$ cat src/rtl/trace_mem_ctrl_if.sv
// Tracer/host-facing signal bundle of trace_mem_ctrl.
// The slave modport is the controller; the master modport is whatever drives it.
interface trace_mem_ctrl_if #(
    parameter int TRB_WIDTH = 32,
    parameter int ADDR_W    = 3
);
    logic                 EN_I;
    logic                 MODE_I;
    logic                 TRG_EVENT_I;
    logic [ADDR_W:0]      TRG_DELAY_I;
    logic                 TRG_DELAYED_O;
    logic                 STORE_I;
    logic [TRB_WIDTH-1:0] DATA_I;
    logic                 REQ_I;
    logic                 LOAD_O;
    logic [TRB_WIDTH-1:0] DATA_O;
    logic                 HOST_WR_I;
    logic [TRB_WIDTH-1:0] HOST_DATA_I;
    logic                 HOST_FULL_O;
    logic                 HOST_RD_I;
    logic [TRB_WIDTH-1:0] HOST_DATA_O;
    logic                 HOST_VALID_O;
    logic                 HOST_EMPTY_O;
    logic [ADDR_W:0]      COUNT_O;

    modport slave (
        input  EN_I, MODE_I, TRG_EVENT_I, TRG_DELAY_I, STORE_I, DATA_I, REQ_I,
               HOST_WR_I, HOST_DATA_I, HOST_RD_I,
        output TRG_DELAYED_O, LOAD_O, DATA_O, HOST_FULL_O, HOST_DATA_O,
               HOST_VALID_O, HOST_EMPTY_O, COUNT_O
    );

    modport master (
        output EN_I, MODE_I, TRG_EVENT_I, TRG_DELAY_I, STORE_I, DATA_I, REQ_I,
               HOST_WR_I, HOST_DATA_I, HOST_RD_I,
        input  TRG_DELAYED_O, LOAD_O, DATA_O, HOST_FULL_O, HOST_DATA_O,
               HOST_VALID_O, HOST_EMPTY_O, COUNT_O
    );
endinterface

$ cat src/rtl/trace_mem_ctrl.sv
// Trace buffer / stream FIFO behind the tracer: circular capture with post-trigger
// freeze and host readback in trace mode, REQ/LOAD-served FIFO in stream mode.
module trace_mem_ctrl #(
    parameter int TRB_WIDTH = 32,
    parameter int TRB_DEPTH = 8,
    parameter int ADDR_W    = $clog2(TRB_DEPTH)
) (
    input  logic             CLK_I,
    input  logic             RST_NI,
    trace_mem_ctrl_if.slave  bus
);
    typedef enum logic [1:0] {TRACE_FILL, TRACE_POST, FROZEN} state_t;

    localparam logic [ADDR_W:0]   DEPTH_C = (ADDR_W+1)'(TRB_DEPTH);
    localparam logic [ADDR_W:0]   CNT_ONE = (ADDR_W+1)'(1);
    localparam logic [ADDR_W-1:0] PTR_ONE = ADDR_W'(1);

    logic [TRB_WIDTH-1:0] r_mem [TRB_DEPTH];
    logic [ADDR_W-1:0]    r_wr_ptr, r_rd_ptr;
    logic [ADDR_W:0]      r_count, r_post;
    logic                 r_pending, r_mode, r_delayed, r_full, r_empty;
    logic                 r_load, r_hvalid;
    logic [TRB_WIDTH-1:0] r_last, r_data, r_hdata;
    state_t               r_state;

    logic                 w_mode_chg, w_act, w_trace, w_strm;
    logic                 w_store, w_hwr, w_req, w_srv, w_hrd, w_we, w_freeze;
    logic [ADDR_W-1:0]    w_wr_nxt, w_rd_frz;
    logic [ADDR_W:0]      w_cnt_nxt, w_post_nxt;
    logic [TRB_WIDTH-1:0] w_wdata;
    state_t               w_state_nxt;

    // Once the buffer holds TRB_DEPTH words, further trace stores overwrite the oldest.
    function automatic logic [ADDR_W:0] f_sat_inc(input logic [ADDR_W:0] c);
        return (c == DEPTH_C) ? c : c + CNT_ONE;
    endfunction

    assign w_mode_chg = bus.EN_I && (bus.MODE_I != r_mode);
    assign w_act      = bus.EN_I && !w_mode_chg;
    assign w_trace    = w_act && !bus.MODE_I;
    assign w_strm     = w_act && bus.MODE_I;
    assign w_store    = w_trace && bus.STORE_I && (r_state != FROZEN);
    assign w_hwr      = w_strm && bus.HOST_WR_I && (r_count != DEPTH_C);
    assign w_req      = r_pending || bus.REQ_I;
    assign w_srv      = w_strm && w_req && (r_count != '0);
    assign w_hrd      = w_trace && bus.HOST_RD_I && (r_state == FROZEN) && (r_count != '0);
    assign w_we       = w_store || w_hwr;
    assign w_wdata    = bus.MODE_I ? bus.HOST_DATA_I : bus.DATA_I;
    assign w_wr_nxt   = w_we ? r_wr_ptr + PTR_ONE : r_wr_ptr;
    // Oldest surviving word, computed from the post-edge pointer and count.
    assign w_rd_frz   = w_wr_nxt - w_cnt_nxt[ADDR_W-1:0];

    always_comb begin
        w_cnt_nxt = r_count;
        if (w_store)
            w_cnt_nxt = f_sat_inc(r_count);
        else if (w_hwr && !w_srv)
            w_cnt_nxt = r_count + CNT_ONE;
        else if ((w_srv && !w_hwr) || w_hrd)
            w_cnt_nxt = r_count - CNT_ONE;

        w_state_nxt = r_state;
        w_post_nxt  = r_post;
        w_freeze    = 1'b0;
        if (w_trace) begin
            case (r_state)
                TRACE_FILL: begin
                    if (bus.TRG_EVENT_I) begin
                        if (bus.TRG_DELAY_I == '0) begin
                            w_freeze = 1'b1;
                        end else begin
                            w_state_nxt = TRACE_POST;
                            w_post_nxt  = bus.TRG_DELAY_I;
                        end
                    end
                end
                TRACE_POST: begin
                    if (w_store) begin
                        if (r_post == CNT_ONE) begin
                            w_freeze   = 1'b1;
                            w_post_nxt = '0;
                        end else begin
                            w_post_nxt = r_post - CNT_ONE;
                        end
                    end
                end
                default: ;
            endcase
        end
        if (w_freeze)
            w_state_nxt = FROZEN;
    end

    always_ff @(posedge CLK_I) begin
        if (w_we)
            r_mem[r_wr_ptr] <= w_wdata;
    end

    always_ff @(posedge CLK_I or negedge RST_NI) begin
        if (!RST_NI) begin
            r_wr_ptr  <= '0;
            r_rd_ptr  <= '0;
            r_count   <= '0;
            r_post    <= '0;
            r_pending <= 1'b0;
            r_mode    <= 1'b0;
            r_delayed <= 1'b0;
            r_full    <= 1'b0;
            r_empty   <= 1'b1;
            r_load    <= 1'b0;
            r_hvalid  <= 1'b0;
            r_last    <= '0;
            r_data    <= '0;
            r_hdata   <= '0;
            r_state   <= TRACE_FILL;
        end else begin
            r_load   <= 1'b0;
            r_hvalid <= 1'b0;
            if (bus.EN_I) begin
                r_mode <= bus.MODE_I;
                if (w_mode_chg) begin
                    r_wr_ptr  <= '0;
                    r_rd_ptr  <= '0;
                    r_count   <= '0;
                    r_post    <= '0;
                    r_pending <= 1'b0;
                    r_delayed <= 1'b0;
                    r_full    <= 1'b0;
                    r_empty   <= 1'b1;
                    r_last    <= '0;
                    r_state   <= TRACE_FILL;
                end else begin
                    r_wr_ptr <= w_wr_nxt;
                    r_count  <= w_cnt_nxt;
                    r_full   <= (w_cnt_nxt == DEPTH_C);
                    r_empty  <= (w_cnt_nxt == '0);
                    r_state  <= w_state_nxt;
                    r_post   <= w_post_nxt;
                    if (w_store)
                        r_last <= bus.DATA_I;
                    if (w_freeze) begin
                        r_rd_ptr  <= w_rd_frz;
                        r_delayed <= 1'b1;
                    end
                    if (w_hrd) begin
                        r_hdata  <= r_mem[r_rd_ptr];
                        r_hvalid <= 1'b1;
                        r_rd_ptr <= r_rd_ptr + PTR_ONE;
                    end
                    if (bus.MODE_I) begin
                        // A repeated REQ while one is outstanding merges into it.
                        r_pending <= w_req && !w_srv;
                        if (w_srv) begin
                            r_data   <= r_mem[r_rd_ptr];
                            r_load   <= 1'b1;
                            r_rd_ptr <= r_rd_ptr + PTR_ONE;
                        end
                    end else if (bus.REQ_I) begin
                        r_data <= r_last;
                        r_load <= 1'b1;
                    end
                end
            end
        end
    end

    assign bus.TRG_DELAYED_O = r_delayed;
    assign bus.LOAD_O        = r_load;
    assign bus.DATA_O        = r_data;
    assign bus.HOST_FULL_O   = r_full;
    assign bus.HOST_DATA_O   = r_hdata;
    assign bus.HOST_VALID_O  = r_hvalid;
    assign bus.HOST_EMPTY_O  = r_empty;
    assign bus.COUNT_O       = r_count;
endmodule

$ cat src/flat_wrapper.sv
// flat-port wrapper written by rule: the top's interface ports become plain ports
module trace_mem_ctrl_flat 
#(
    parameter int TRB_WIDTH = 32,
    parameter int TRB_DEPTH = 8,
    parameter int ADDR_W    = $clog2(TRB_DEPTH)
)
  (CLK_I, RST_NI, bus_EN_I, bus_MODE_I, bus_TRG_EVENT_I, bus_TRG_DELAY_I, bus_STORE_I, bus_DATA_I, bus_REQ_I, bus_HOST_WR_I, bus_HOST_DATA_I, bus_HOST_RD_I, bus_TRG_DELAYED_O, bus_LOAD_O, bus_DATA_O, bus_HOST_FULL_O, bus_HOST_DATA_O, bus_HOST_VALID_O, bus_HOST_EMPTY_O, bus_COUNT_O);
  trace_mem_ctrl_if #(.TRB_WIDTH(TRB_WIDTH), .ADDR_W(ADDR_W)) bus_i ();
  input  logic CLK_I;
  input  logic RST_NI;
  input wire logic [$bits(bus_i.EN_I)-1:0] bus_EN_I;
  input wire logic [$bits(bus_i.MODE_I)-1:0] bus_MODE_I;
  input wire logic [$bits(bus_i.TRG_EVENT_I)-1:0] bus_TRG_EVENT_I;
  input wire logic [$bits(bus_i.TRG_DELAY_I)-1:0] bus_TRG_DELAY_I;
  input wire logic [$bits(bus_i.STORE_I)-1:0] bus_STORE_I;
  input wire logic [$bits(bus_i.DATA_I)-1:0] bus_DATA_I;
  input wire logic [$bits(bus_i.REQ_I)-1:0] bus_REQ_I;
  input wire logic [$bits(bus_i.HOST_WR_I)-1:0] bus_HOST_WR_I;
  input wire logic [$bits(bus_i.HOST_DATA_I)-1:0] bus_HOST_DATA_I;
  input wire logic [$bits(bus_i.HOST_RD_I)-1:0] bus_HOST_RD_I;
  output wire logic [$bits(bus_i.TRG_DELAYED_O)-1:0] bus_TRG_DELAYED_O;
  output wire logic [$bits(bus_i.LOAD_O)-1:0] bus_LOAD_O;
  output wire logic [$bits(bus_i.DATA_O)-1:0] bus_DATA_O;
  output wire logic [$bits(bus_i.HOST_FULL_O)-1:0] bus_HOST_FULL_O;
  output wire logic [$bits(bus_i.HOST_DATA_O)-1:0] bus_HOST_DATA_O;
  output wire logic [$bits(bus_i.HOST_VALID_O)-1:0] bus_HOST_VALID_O;
  output wire logic [$bits(bus_i.HOST_EMPTY_O)-1:0] bus_HOST_EMPTY_O;
  output wire logic [$bits(bus_i.COUNT_O)-1:0] bus_COUNT_O;
  assign bus_i.EN_I = bus_EN_I;
  assign bus_i.MODE_I = bus_MODE_I;
  assign bus_i.TRG_EVENT_I = bus_TRG_EVENT_I;
  assign bus_i.TRG_DELAY_I = bus_TRG_DELAY_I;
  assign bus_i.STORE_I = bus_STORE_I;
  assign bus_i.DATA_I = bus_DATA_I;
  assign bus_i.REQ_I = bus_REQ_I;
  assign bus_i.HOST_WR_I = bus_HOST_WR_I;
  assign bus_i.HOST_DATA_I = bus_HOST_DATA_I;
  assign bus_i.HOST_RD_I = bus_HOST_RD_I;
  assign bus_TRG_DELAYED_O = bus_i.TRG_DELAYED_O;
  assign bus_LOAD_O = bus_i.LOAD_O;
  assign bus_DATA_O = bus_i.DATA_O;
  assign bus_HOST_FULL_O = bus_i.HOST_FULL_O;
  assign bus_HOST_DATA_O = bus_i.HOST_DATA_O;
  assign bus_HOST_VALID_O = bus_i.HOST_VALID_O;
  assign bus_HOST_EMPTY_O = bus_i.HOST_EMPTY_O;
  assign bus_COUNT_O = bus_i.COUNT_O;
  trace_mem_ctrl #(.TRB_WIDTH(TRB_WIDTH), .TRB_DEPTH(TRB_DEPTH), .ADDR_W(ADDR_W)) u_core (.CLK_I(CLK_I), .RST_NI(RST_NI), .bus(bus_i));
endmodule
$ cat config.mk
export PLATFORM = asap7
export DESIGN_NAME = trace_mem_ctrl_flat
export DESIGN_NICKNAME = d
export VERILOG_FILES = /design/src/rtl/trace_mem_ctrl_if.sv /design/src/rtl/trace_mem_ctrl.sv /design/src/flat_wrapper.sv
export SDC_FILE = /design/constraint.sdc
export NUM_CORES = 1
export LEC_CHECK = 0
export ABC_AREA = 1
export BUFFER_PORTS_ARGS = -buffer_cell BUFx4_ASAP7_75t_R
export CAP_MARGIN = 20
export CORE_UTILIZATION = 55
export CORNER = BC
export CTS_CLUSTER_DIAMETER = 20
export DETAILED_ROUTE_END_ITERATION = 6
export GPL_ROUTABILITY_DRIVEN = 0
export PLACE_DENSITY = 0.85
export SLEW_MARGIN = 20
export SYNTH_ARGS = -nofsm -noshare
export SYNTH_HDL_FRONTEND = slang
export SYNTH_SLANG_ARGS = --single-unit
$ cat constraint.sdc
# times in ps, capacitances in fF
create_clock -name CLK_I -period 350 [get_ports CLK_I]
set_input_delay 17.5 -clock CLK_I [delete_from_list [all_inputs] [get_ports CLK_I]]
set_output_delay 17.5 -clock CLK_I [all_outputs]
set_load 0.5 [all_outputs]
# After elaboration in Yosys (flattened, before gate mapping)
# Memory sizes are Yosys's and may differ from the RTL's.
# Index checks and enable logic that the tools add are counted.
# op_classes
n_bitwise	1
addsub	6
muxes	53
n_eq_ne	13
n_reduce_logical	43
# op_table
cell	count
$mux W32	6
$mux W4	11
$mux W1	21
$mux W3	7
$logic_and A1 B1 Y1	16
$mux W2	6
$reduce_bool A3 Y1	4
$reduce_bool A2 Y1	5
$eq A4 B4 Y1 const B	2
$logic_not A4 Y1	2
$pmux W4 S2	1
$sub A4 B1 Y4 const B	2
$add A3 B1 Y3 const B	2
$ne A3 B1 Y1 const B	2
$ne A3 B2 Y1 const B	2
$reduce_and A2 Y1	3
$reduce_and A6 Y1	1
$reduce_and A5 Y1	1
$add A4 B1 Y4 const B	1
$eq A4 B1 Y1 const B	1
$logic_not A1 Y1	4
$ne A4 B4 Y1 const B	1
$reduce_and A4 Y1	1
$reduce_bool A4 Y1	1
11 further kinds	13
# totals
register_bits	119
n_memories	1
ram_bits	256
inputBits	77
# memory_table
memory	words	word_bits	read_ports	rd_clocked_by_memory_dff	wr	line	rtl
u_core.r_mem	8	32	1	0	1	trace_mem_ctrl.sv:18	logic [TRB_WIDTH-1:0] r_mem [TRB_DEPTH];

# Longest topological paths before layout
# Gate-level depths: netlist (run 1).
# depth
word_depth	19
ltp_mapped	18

# Least setup slack after synthesis (run 1)
# OpenSTA, ideal clock, no wires.
# synth_timing
path_type	register -> register
startpoint	register u_core.r_count[0], in the netlist u_core.bus.COUNT_O[0]
endpoint	register u_core.r_rd_ptr[2]
path_slack_ps	50.4
n_path_buf	0
t_required_ps	335.0
t_arrival_ps	284.6
path_stages_with_launch	18
setup_ps	15.0
cell_sequence	DFFASRHQNx1 > NAND2x2 > INVx2 > NAND2x1 > NAND2x2 > NAND2x2 > NAND2x1 > INVx1 > NAND2x1 > OAI21x1 > INVx1 > FAx1 > INVx1 > AOI21x1 > NOR2x1 > AOI21x1 > AOI21x1 > OAI21x1
# synth_between
elab_chain_len	14
# synth_rtl
item	line	rtl
start, declared	trace_mem_ctrl.sv:20	logic [ADDR_W:0] r_count, r_post;
start signal, assigned	trace_mem_ctrl.sv:134	r_count <= w_cnt_nxt;
$ne A4 B4 Y1	trace_mem_ctrl.sv:43	assign w_hwr = w_strm && bus.HOST_WR_I && (r_count != DEPTH_C);
$logic_and A1 B1 Y1	trace_mem_ctrl.sv:43	
$logic_not A1 Y1	trace_mem_ctrl.sv:59	else if ((w_srv && !w_hwr) || w_hrd)
$logic_and A1 B1 Y1	trace_mem_ctrl.sv:59	
$logic_or A1 B1 Y1	trace_mem_ctrl.sv:59	
$mux W4	trace_mem_ctrl.sv:59	
$mux W4	trace_mem_ctrl.sv:57	else if (w_hwr && !w_srv)
$mux W4	trace_mem_ctrl.sv:55	if (w_store)
$sub A3 B3 Y3	trace_mem_ctrl.sv:51	assign w_rd_frz = w_wr_nxt - w_cnt_nxt[ADDR_W-1:0];
$mux W3	trace_mem_ctrl.sv:141	if (w_freeze) begin
$mux W3	trace_mem_ctrl.sv:145	if (w_hrd) begin
$mux W3	trace_mem_ctrl.sv:153	if (w_srv) begin
$mux W3 (*)	trace_mem_ctrl.sv:150	if (bus.MODE_I) begin
$mux W3 (*)	trace_mem_ctrl.sv:121	if (w_mode_chg) begin
end signal, assigned	trace_mem_ctrl.sv:142	r_rd_ptr <= w_rd_frz;
end signal, assigned	trace_mem_ctrl.sv:148	r_rd_ptr <= r_rd_ptr + PTR_ONE;
end signal, assigned	trace_mem_ctrl.sv:156	r_rd_ptr <= r_rd_ptr + PTR_ONE;
end, declared	trace_mem_ctrl.sv:19	logic [ADDR_W-1:0] r_wr_ptr, r_rd_ptr;
# Every way passes the cells marked *; elsewhere a longest branch is shown, timed or not.
# A chain may end at the register's enable or synchronous reset.

# Worst setup path after layout (run 1)
# layout_timing
startpoint	register u_core.r_mode
endpoint	register u_core.r_rd_ptr[2]
# layout_between
elab_chain_len	19
# layout_rtl
item	line	rtl
start, declared	trace_mem_ctrl.sv:21	logic r_pending, r_mode, r_delayed, r_full, r_empty;
start signal, assigned	trace_mem_ctrl.sv:120	r_mode <= bus.MODE_I;
$ne A1 B1 Y1 (*)	trace_mem_ctrl.sv:38	assign w_mode_chg = bus.EN_I && (bus.MODE_I != r_mode);
$logic_and A1 B1 Y1 (*)	trace_mem_ctrl.sv:38	
$logic_not A1 Y1	trace_mem_ctrl.sv:39	assign w_act = bus.EN_I && !w_mode_chg;
$logic_and A1 B1 Y1	trace_mem_ctrl.sv:39	
$logic_and A1 B1 Y1	trace_mem_ctrl.sv:41	assign w_strm = w_act && bus.MODE_I;
$logic_and A1 B1 Y1 (2 in a row)	trace_mem_ctrl.sv:43	
$logic_not A1 Y1	trace_mem_ctrl.sv:59	
$logic_and A1 B1 Y1	trace_mem_ctrl.sv:59	
[... 2 more ...]	n/a	
$mux W4	trace_mem_ctrl.sv:57	
$mux W4	trace_mem_ctrl.sv:55	
$sub A3 B3 Y3	trace_mem_ctrl.sv:51	
$mux W3	trace_mem_ctrl.sv:141	
$mux W3	trace_mem_ctrl.sv:145	
$mux W3	trace_mem_ctrl.sv:153	
$mux W3	trace_mem_ctrl.sv:150	
$mux W3 (*)	trace_mem_ctrl.sv:121	
# Marked as above.

==> results of run 1 <==
power breakdown:
part | internal, mW | switching [mW]
clock | 0.534 | 0.558
sequential | 1.95 | 0.140
combinational | 0.696 | 0.608
total | 3.18 | 1.31
logic make-up (layout without fill, tap and decap cells):
group	count (synthesis)	in the layout	synth area share, %
buffers and inverters	522	696	11.0
DFF	375	375	44.7
other	1	119	0.0163
adders and majority gates	1	1	0.0761
AOI/OAI and AO/OA	705	705	27.0
and+or+nand+nor	489	489	16.7
xor gates and xnor gates	7	7	0.424
routing by layer:
metal / up-vias / global-route usage (%)
M1: 7161 / -
M2: 10200 / 25.7
M3: 1359 / 26.6
M4: 170 / 2.12
M5: 0 / 2.25
M6: 0 / 0
M7: - / 0
metrics by stage:
stage / hold slack, ps / setup slack, ps / total power [mW]
2_1_floorplan: -8.29 / 50.4 / 3.14
3_3_place_gp: 37.7 / 35.6 / 3.38
3_5_place_dp: 38.1 / 28.7 / 3.40
4_1_cts: 1.04 / 23.9 / 4.48
5_1_grt: 1.32 / 5.78 / 4.59
6_report: 0.553 / 13.4 / 4.49
cell type report:
type	instances	area share, %
clock buffer	26	2.21
clock inverter	6	0.166
inverter	364	5.36
multi-input combinational	1202	39.6
sequential	375	40.0
tap	162	1.58
tie	119	1.74
timing repair buffer	300	9.32
flip-flops by register name (all words and copies together) (netlist names):
signal / count
u_core.bus.COUNT_O: 4
u_core.bus.DATA_O: 32
u_core.bus.HOST_DATA_O: 32
u_core.bus.HOST_EMPTY_O: 1
u_core.bus.HOST_FULL_O: 1
u_core.bus.HOST_VALID_O: 1
u_core.bus.LOAD_O: 1
u_core.bus.TRG_DELAYED_O: 1
u_core.r_last: 32
u_core.r_mem: 256
u_core.r_mode: 1
u_core.r_pending: 1
u_core.r_post: 4
u_core.r_rd_ptr: 3
u_core.r_state: 2
u_core.r_wr_ptr: 3
worst max-delay path: cells and delay by family, from the launching register on:
| kind | cells | cell delay, ps |
|---|---|---|
| buffers and inverters | 2 | 30 |
| AOI/OAI and AO/OA | 6 | 83 |
| DFF | 1 | 72 |
| and+or+nand+nor | 6 | 111 |
| adders and majority gates | 1 | 20 |
how the worst min path moves through the flow:
stage / start / end / depth (start not counted)
6_report: bus_TRG_DELAY_I[2] / u_core.r_post[2]$_DFFE_PN0P_ / 6
2_1_floorplan: RST_NI / u_core.bus.HOST_EMPTY_O$_DFFE_PN1P_ / 0
5_1_grt: bus_DATA_I[18] / u_core.r_last[18]$_DFFE_PN0P_ / 5
3_5_place_dp: bus_EN_I / u_core.r_rd_ptr[1]$_DFFE_PN0P_ / 2
4_1_cts: bus_HOST_DATA_I[28] / u_core.r_mem[6][28]$_DFFE_PP_ / 5
3_3_place_gp: bus_EN_I / u_core.r_rd_ptr[1]$_DFFE_PN0P_ / 2
cells in the final DEF, fill, tap and decap left out, types with 5 or more instances in the layout:
cell type and instances:
INVx3 5, DFFHQNx1 256, BUFx3 19, AOI22x1 17, INVx1 357, AO22x1 5
BUFx4 149, XOR2x2 5, BUFx16f 17, NAND2x1 200, OAI21x1 21, OA22x2 5
TIEHIx1 119, AND3x1 5, OA21x2 218, AO221x1 34, NOR2x1 243, NAND2x2 11
OAI22x1 13, DFFASRHQNx1 119, AOI21x1 25, AO21x1 303, NAND3x1 5, OA211x2 28
BUFx6f 16, INVx2 5, BUFx2 119, AND2x2 10, AO32x1 33
==> results.json, run 1 <==
{
  "wire_per_inst_um": 2.26,
  "placed_area_um2": 284,
  "io_pins": 150,
  "hold_viol_final": 0,
  "critPathCaptureType": "register",
  "drc": 0,
  "cts_setup_buffers": 0,
  "cts_buffers": 19,
  "required_ps": 404,
  "yosysWarningCount": 1,
  "fin_crit_ps": 337,
  "grt_overflow": 0,
  "worst_path_largest_cell_delay_ps": 72,
  "synth_top_area_share_pct": 27.8,
  "dp_hpwl_mm": 3.81,
  "crit_fanout": 7,
  "fin_util_pct": 62.2,
  "highest_layer": "M5",
  "grt_max_degree": 87,
  "dp_cells": 2406,
  "ir_worst_vdd_uv": 11600,
  "slew-limit-headroom_pct": 27.7,
  "synth.ff_latch_count": 375,
  "fillers": 2147,
  "worst_setup_path_start_kind": "register",
  "cts.path.max_buffers": 3,
  "status": "completed",
  "dr.pass1.iters": 4,
  "multi_input_area_um2": 119,
  "route.m3.wl_mm": 3.09,
  "clock-sinks": 375,
  "path_clk_slew_ps": 20,
  "max_freq_mhz": 2970,
  "viasPerCell": 7.38,
  "rows": 81,
  "routed_wl_mm": 5.76,
  "async_reset_ff_share_pct": 31.7,
  "cp_cell_sequence": "NAND3x2 -> NOR2x1 -> INVx1 -> AOI21x1 -> NAND2x1 -> NOR2x1 -> NOR2x1 -> OAI21x1 -> INVx1 -> FAx1 -> AOI21x1 -> NOR2x1 -> AOI21x1 -> AOI21x1 -> OAI21x1",
  "wl_m4_um": 646,
  "period_share_pct": 96.2,
  "io_buffer_count": 149,
  "netlist_area_um2": 268,
  "final_area_um2": 299,
  "tritoncts": "done",
  "antenna_cells": 0,
  "crit_start": "u_core.r_mode$_DFFE_PN0P_",
  "rr_worst_depth": 15,
  "clk_latency_ps": 70,
  "core-area_um2": 482,
  "synth_flop_cell": "DFFHQNx1",
  "dieArea_um2": 580,
  "setup_viol": 0,
  "fin_skew_ps": 8.70,
  "grt_usage_pct": 11.7,
  "drt_iter0_drc": 503,
  "timing.rr.end": "u_core.r_rd_ptr[2]$_DFFE_PN0P_",
  "synth.top_cells.by_count": "INVx1, AO21x1, DFFHQNx1",
  "synth.avg_cell_area_um2": 0.128,
  "r2r_start": "u_core.r_mode$_DFFE_PN0P_",
  "die_y_um": 24.1,
  "cts_resized": 0,
  "htreeDepth": 1,
  "critPathCapture": "u_core.r_rd_ptr[2]$_DFFE_PN0P_",
  "ant_nets": 0,
  "syn_to_final_growth_pct": 11.7,
  "root_buffer": "BUFx8",
  "seqCellArea_um2": 120,
  "crit_arrival_ps": 390,
  "hold_class": "in -> reg",
  "stdcell_count": 2554,
  "layout-drive-gt1-share_pct": 26.1,
  "synthCells": 2100,
  "synth.most_common_cell": "INVx1",
  "worst_slew_pin_slew_ps": 231,
  "cts_hold_buffers": 113,
  "drv_slew": 0,
  "first_global_vias": 17500,
  "grt_pass1_wl_mm": 8.98,
  "yosys.area.top_type": "DFFHQNx1",
  "die_w_um": 24.1,
  "vias": 18900,
  "reg2reg_slack_ps": 13,
  "nets": 2459,
  "synth-seq-area-share_pct": 44.7,
  "wl_m2_mm": 1.83,
  "rsz0062_at_grt": "false",
  "slowest_stage": "DFFASRHQNx1",
  "start_util_pct": 55.6,
  "maxCapViolations": 0,
  "p_leak_nw": 181,
  "tns_ps": 0,
  "ys_types": 43,
  "power.density_nw_per_um2": 15000,
  "synth.area.top_cells": "DFFHQNx1, DFFASRHQNx1, AO21x1, OA21x2, NOR2x1",
  "crit_type": "reg -> reg"
}
No activity file was read; power rests on OpenSTA's default activity.
==> run 2: changes to the inputs <==
--- a/config.mk
+++ b/config.mk
@@ -5,7 +5,6 @@
 export SDC_FILE = /design/constraint.sdc
 export NUM_CORES = 1
 export LEC_CHECK = 0
-export ABC_AREA = 1
 export BUFFER_PORTS_ARGS = -buffer_cell BUFx4_ASAP7_75t_R
 export CAP_MARGIN = 20
 export CORE_UTILIZATION = 55
==> run 2 against run 1 <==
First-iteration DRC count increased by 7.4%. Design area increased by 1.3%. Die area decreased by 0.43%. Sequential share of layout area decreased by 0.51 points. Count of clock-buffer cells in the layout increased by 1. Power increased by 17%. Synthesized cell count decreased by 4.3%. Sequential cell count unchanged. Global-route usage about the same. Worst hold slack improved by 3.1 ps.
==> results.json, run 2 <==
{
  "p_sw_share_pct": 28.9,
  "final_area_um2": 303,
  "fin_crit_ps": 346,
  "synth.avg_cell_area_um2": 0.133,
  "power_switching_mw": 1.51,
  "dp_cells": 2342,
  "synth.top_cells.by_count": "NAND2x1, OA21x2, DFFHQNx1",
  "root_buffer": "BUFx8",
  "cts_buffers": 19,
  "layout-drive-gt1-share_pct": 39.6,
  "min_from": "bus_DATA_I[23]",
  "holdPathEnd": "u_core.r_last[23]$_DFFE_PN0P_",
  "core-area_um2": 481,
  "ys_types": 42,
  "synth_fa_ha_area_share_pct": 0.0765,
  "drc": 0,
  "yosys.area.top_type": "DFFHQNx1",
  "synthCells": 2010,
  "tns_ps": 0,
  "clock-sinks": 375,
  "seqPwrFrac_pct": 47.9,
  "async_reset_ff_share_pct": 31.7,
  "path_delay_family": "simple AND/OR/NAND/NOR gates",
  "cts.path.max_buffers": 3,
  "ant_nets": 0,
  "required_ps": 401,
  "crit_arrival_ps": 397,
  "setup_viol": 0,
  "viasPerCell": 7.68,
  "synth_xor_area_share_pct": 0.361,
  "netlist_area_um2": 267,
  "grt_overflow": 0,
  "path_buf_inv": 2,
  "yosysWarningCount": 1,
  "slew-limit-headroom_pct": 17.7,
  "worst_path_largest_cell_delay_ps": 55,
  "synth_flop_cell": "DFFHQNx1",
  "worst_slew_pin_slew_ps": 263,
  "tritoncts": "done",
  "routed_wl_mm": 5.78,
  "antenna_cells": 0,
  "power_mw": 5.23,
  "drv_slew": 0,
  "synth_compound_area_share_pct": 26.4,
  "regMostFlops": "u_core.r_mem",
  "crit_type": "reg -> reg",
  "reg2reg_slack_ps": 4,
  "dr.pass1.iters": 4,
  "fin_skew_ps": 8.26,
  "largest_register_ffs": 256,
  "hold_class": "in -> reg",
  "synth.ff_latch_count": 375,
  "synth.most_common_cell": "NAND2x1",
  "clk_latency_ps": 69,
  "grt_usage_pct": 11.7,
  "io_buffer_count": 149,
  "start_util_pct": 55.5,
  "timing.rr.end": "u_core.r_rd_ptr[2]$_DFFE_PN0P_",
  "p_comb_share_pct": 31.4,
  "die_y_um": 24.0,
  "maxCapViolations": 0,
  "clkPwrFrac_pct": 20.6,
  "crit_fanout": 5,
  "die_w_um": 24.0,
  "ir_worst_vdd_uv": 12700,
  "syn_to_final_growth_pct": 13.7,
  "hold_depth": 4,
  "vias": 19200,
  "grt_pass1_wl_mm": 8.97,
  "wire_per_inst_um": 2.32,
  "worst_setup_path_start_kind": "register",
  "critPathCaptureType": "register",
  "drt_iter0_drc": 540,
  "stdcell_count": 2496,
  "synth_top_area_share_pct": 28.0,
  "htreeDepth": 1,
  "whs_ps": 3.62,
  "dieArea_um2": 577,
  "dp_hpwl_mm": 3.74,
  "hold_viol_final": 0,
  "route.m3.wl_mm": 3.10,
  "synth_comb_area_leader": "compound AO/OA/AOI/OAI gates",
  "wl_m4_um": 624,
  "period_share_pct": 98.8,
  "max_freq_mhz": 2890,
  "r2r_start": "u_core.r_mode$_DFFE_PN0P_",
  "final_common_cell": "NAND2x1",
  "fillers": 2021,
  "io_pins": 150,
  "cp_cell_sequence": "INVx2 -> AND3x4 -> BUFx3 -> AND3x1 -> OR3x1 -> OA21x2 -> XNOR2x2 -> FAx1 -> XOR2x2 -> XNOR2x2 -> NAND3x1 -> AND3x1 -> AO221x2",
  "path_clk_slew_ps": 15,
  "p_leak_nw": 201,
  "rsz0062_at_grt": "false",
  "rows": 81,
  "synth-seq-area-share_pct": 44.9,
  "wl_m2_mm": 1.86,
  "grt_max_degree": 120,
  "rr_worst_depth": 13,
  "first_global_vias": 17500,
  "synth.area.top_cells": "DFFHQNx1, DFFASRHQNx1, NAND2x1, OA21x2, OA211x2",
  "final_cell_mix": "NAND2x1, OA21x2, DFFHQNx1, INVx1, OA211x2",
  "nets": 2400,
  "synth-simple-area-share_pct": 21.0,
  "internal_power_mw": 3.72,
  "slowest_stage": "DFFASRHQNx1",
  "power.density_nw_per_um2": 17200,
  "placed_area_um2": 286,
  "crit_start": "u_core.r_mode$_DFFE_PN0P_",
  "status": "completed"
}
## run 2: cell count changes in the layout (fill, tap and decap cells not counted), sizes merged, moves of 31 or more
cell	previous run	this run
NAND2	211	431
NOR2	246	46
AO21	303	113
INV	370	193
OA211	28	164
OA21	218	296
OR3	1	41
OR2	0	38
AO221	34	1
AO32	33	2
## run 2: cells by family (layout without fill, tap and decap cells)
kind of cell	count (synthesis)	in the layout
DFF	375	375
other	1	119
adders and majority gates	1	1
and+or+nand+nor	629	629
xor gates and xnor gates	6	6
AOI/OAI and AO/OA	663	663
buffers and inverters	335	541
## run 2: area by class of cell
cell class	instances	area, um^2	area share [%]
inverter	187	8.24	2.72
clock buffer	27	6.59	2.17
timing repair buffer	321	30.1	9.92
clock inverter	6	0.467	0.154
tie	119	5.21	1.72
sequential	375	120	39.5
multi-input combinational	1299	128	42.3
tap	162	4.72	1.56
## run 2: how the worst max path moves through the flow
stage	end	slack [ps]	depth (start not counted)
after CTS	u_core.r_rd_ptr[2]$_DFFE_PN0P_	0.6	14
after global routing	u_core.r_rd_ptr[2]$_DFFE_PN0P_	0.01	13
after global placement	u_core.r_rd_ptr[2]$_DFFE_PN0P_	8	14
final	u_core.r_rd_ptr[2]$_DFFE_PN0P_	4	13
after floorplan	u_core.r_rd_ptr[2]$_DFFE_PN0P_	11	14
after detailed placement	u_core.r_rd_ptr[2]$_DFFE_PN0P_	5	14
## run 2: metal layers
metal	share of wire, %	GRT usage (%)	vias up
M1	-	-	7143
M4	11	1.74	166
M2	32	25.7	10500
M3	54	26.8	1378
M5	3.3	2.24	0
M7	0	0	-
M6	0	0	0
## run 2: power by group through the flow
stage	logic [mW]	registers, mW	clock network, mW
2_1_floorplan	1.30	2.52	0
3_3_place_gp	1.56	2.55	0
3_5_place_dp	1.58	2.56	0
4_1_cts	1.63	2.51	1.08
5_1_grt	1.71	2.52	1.12
6_report	1.64	2.51	1.08
## run 2: timing repair
action                                  CTS  global route
pin swaps                                 0            10
resized for setup                         0             6
hold buffers                            109             6
hold endpoints to repair                 89            30
endpoints found under the setup margin    1             1
setup buffers                             1             3
## run 2: worst register-to-register path: stages, from the launching register on
cell and delay [ps]:
DFFASRHQNx1 55, INVx2 17, AND3x4 26, BUFx3 16, AND3x1 22, OR3x1 15, OA21x2 17, XNOR2x2 31
FAx1 20, XOR2x2 29, XNOR2x2 27, NAND3x1 15, AND3x1 20, AO221x2 21
## run 2: per-stage QoR
step,util [%],worst slack [ps]
after global routing,63.1,0.0117
after global placement,59.6,7.58
after floorplan,-,10.9
after CTS,62.7,0.624
final,63.1,4.15
after detailed placement,59.6,4.76
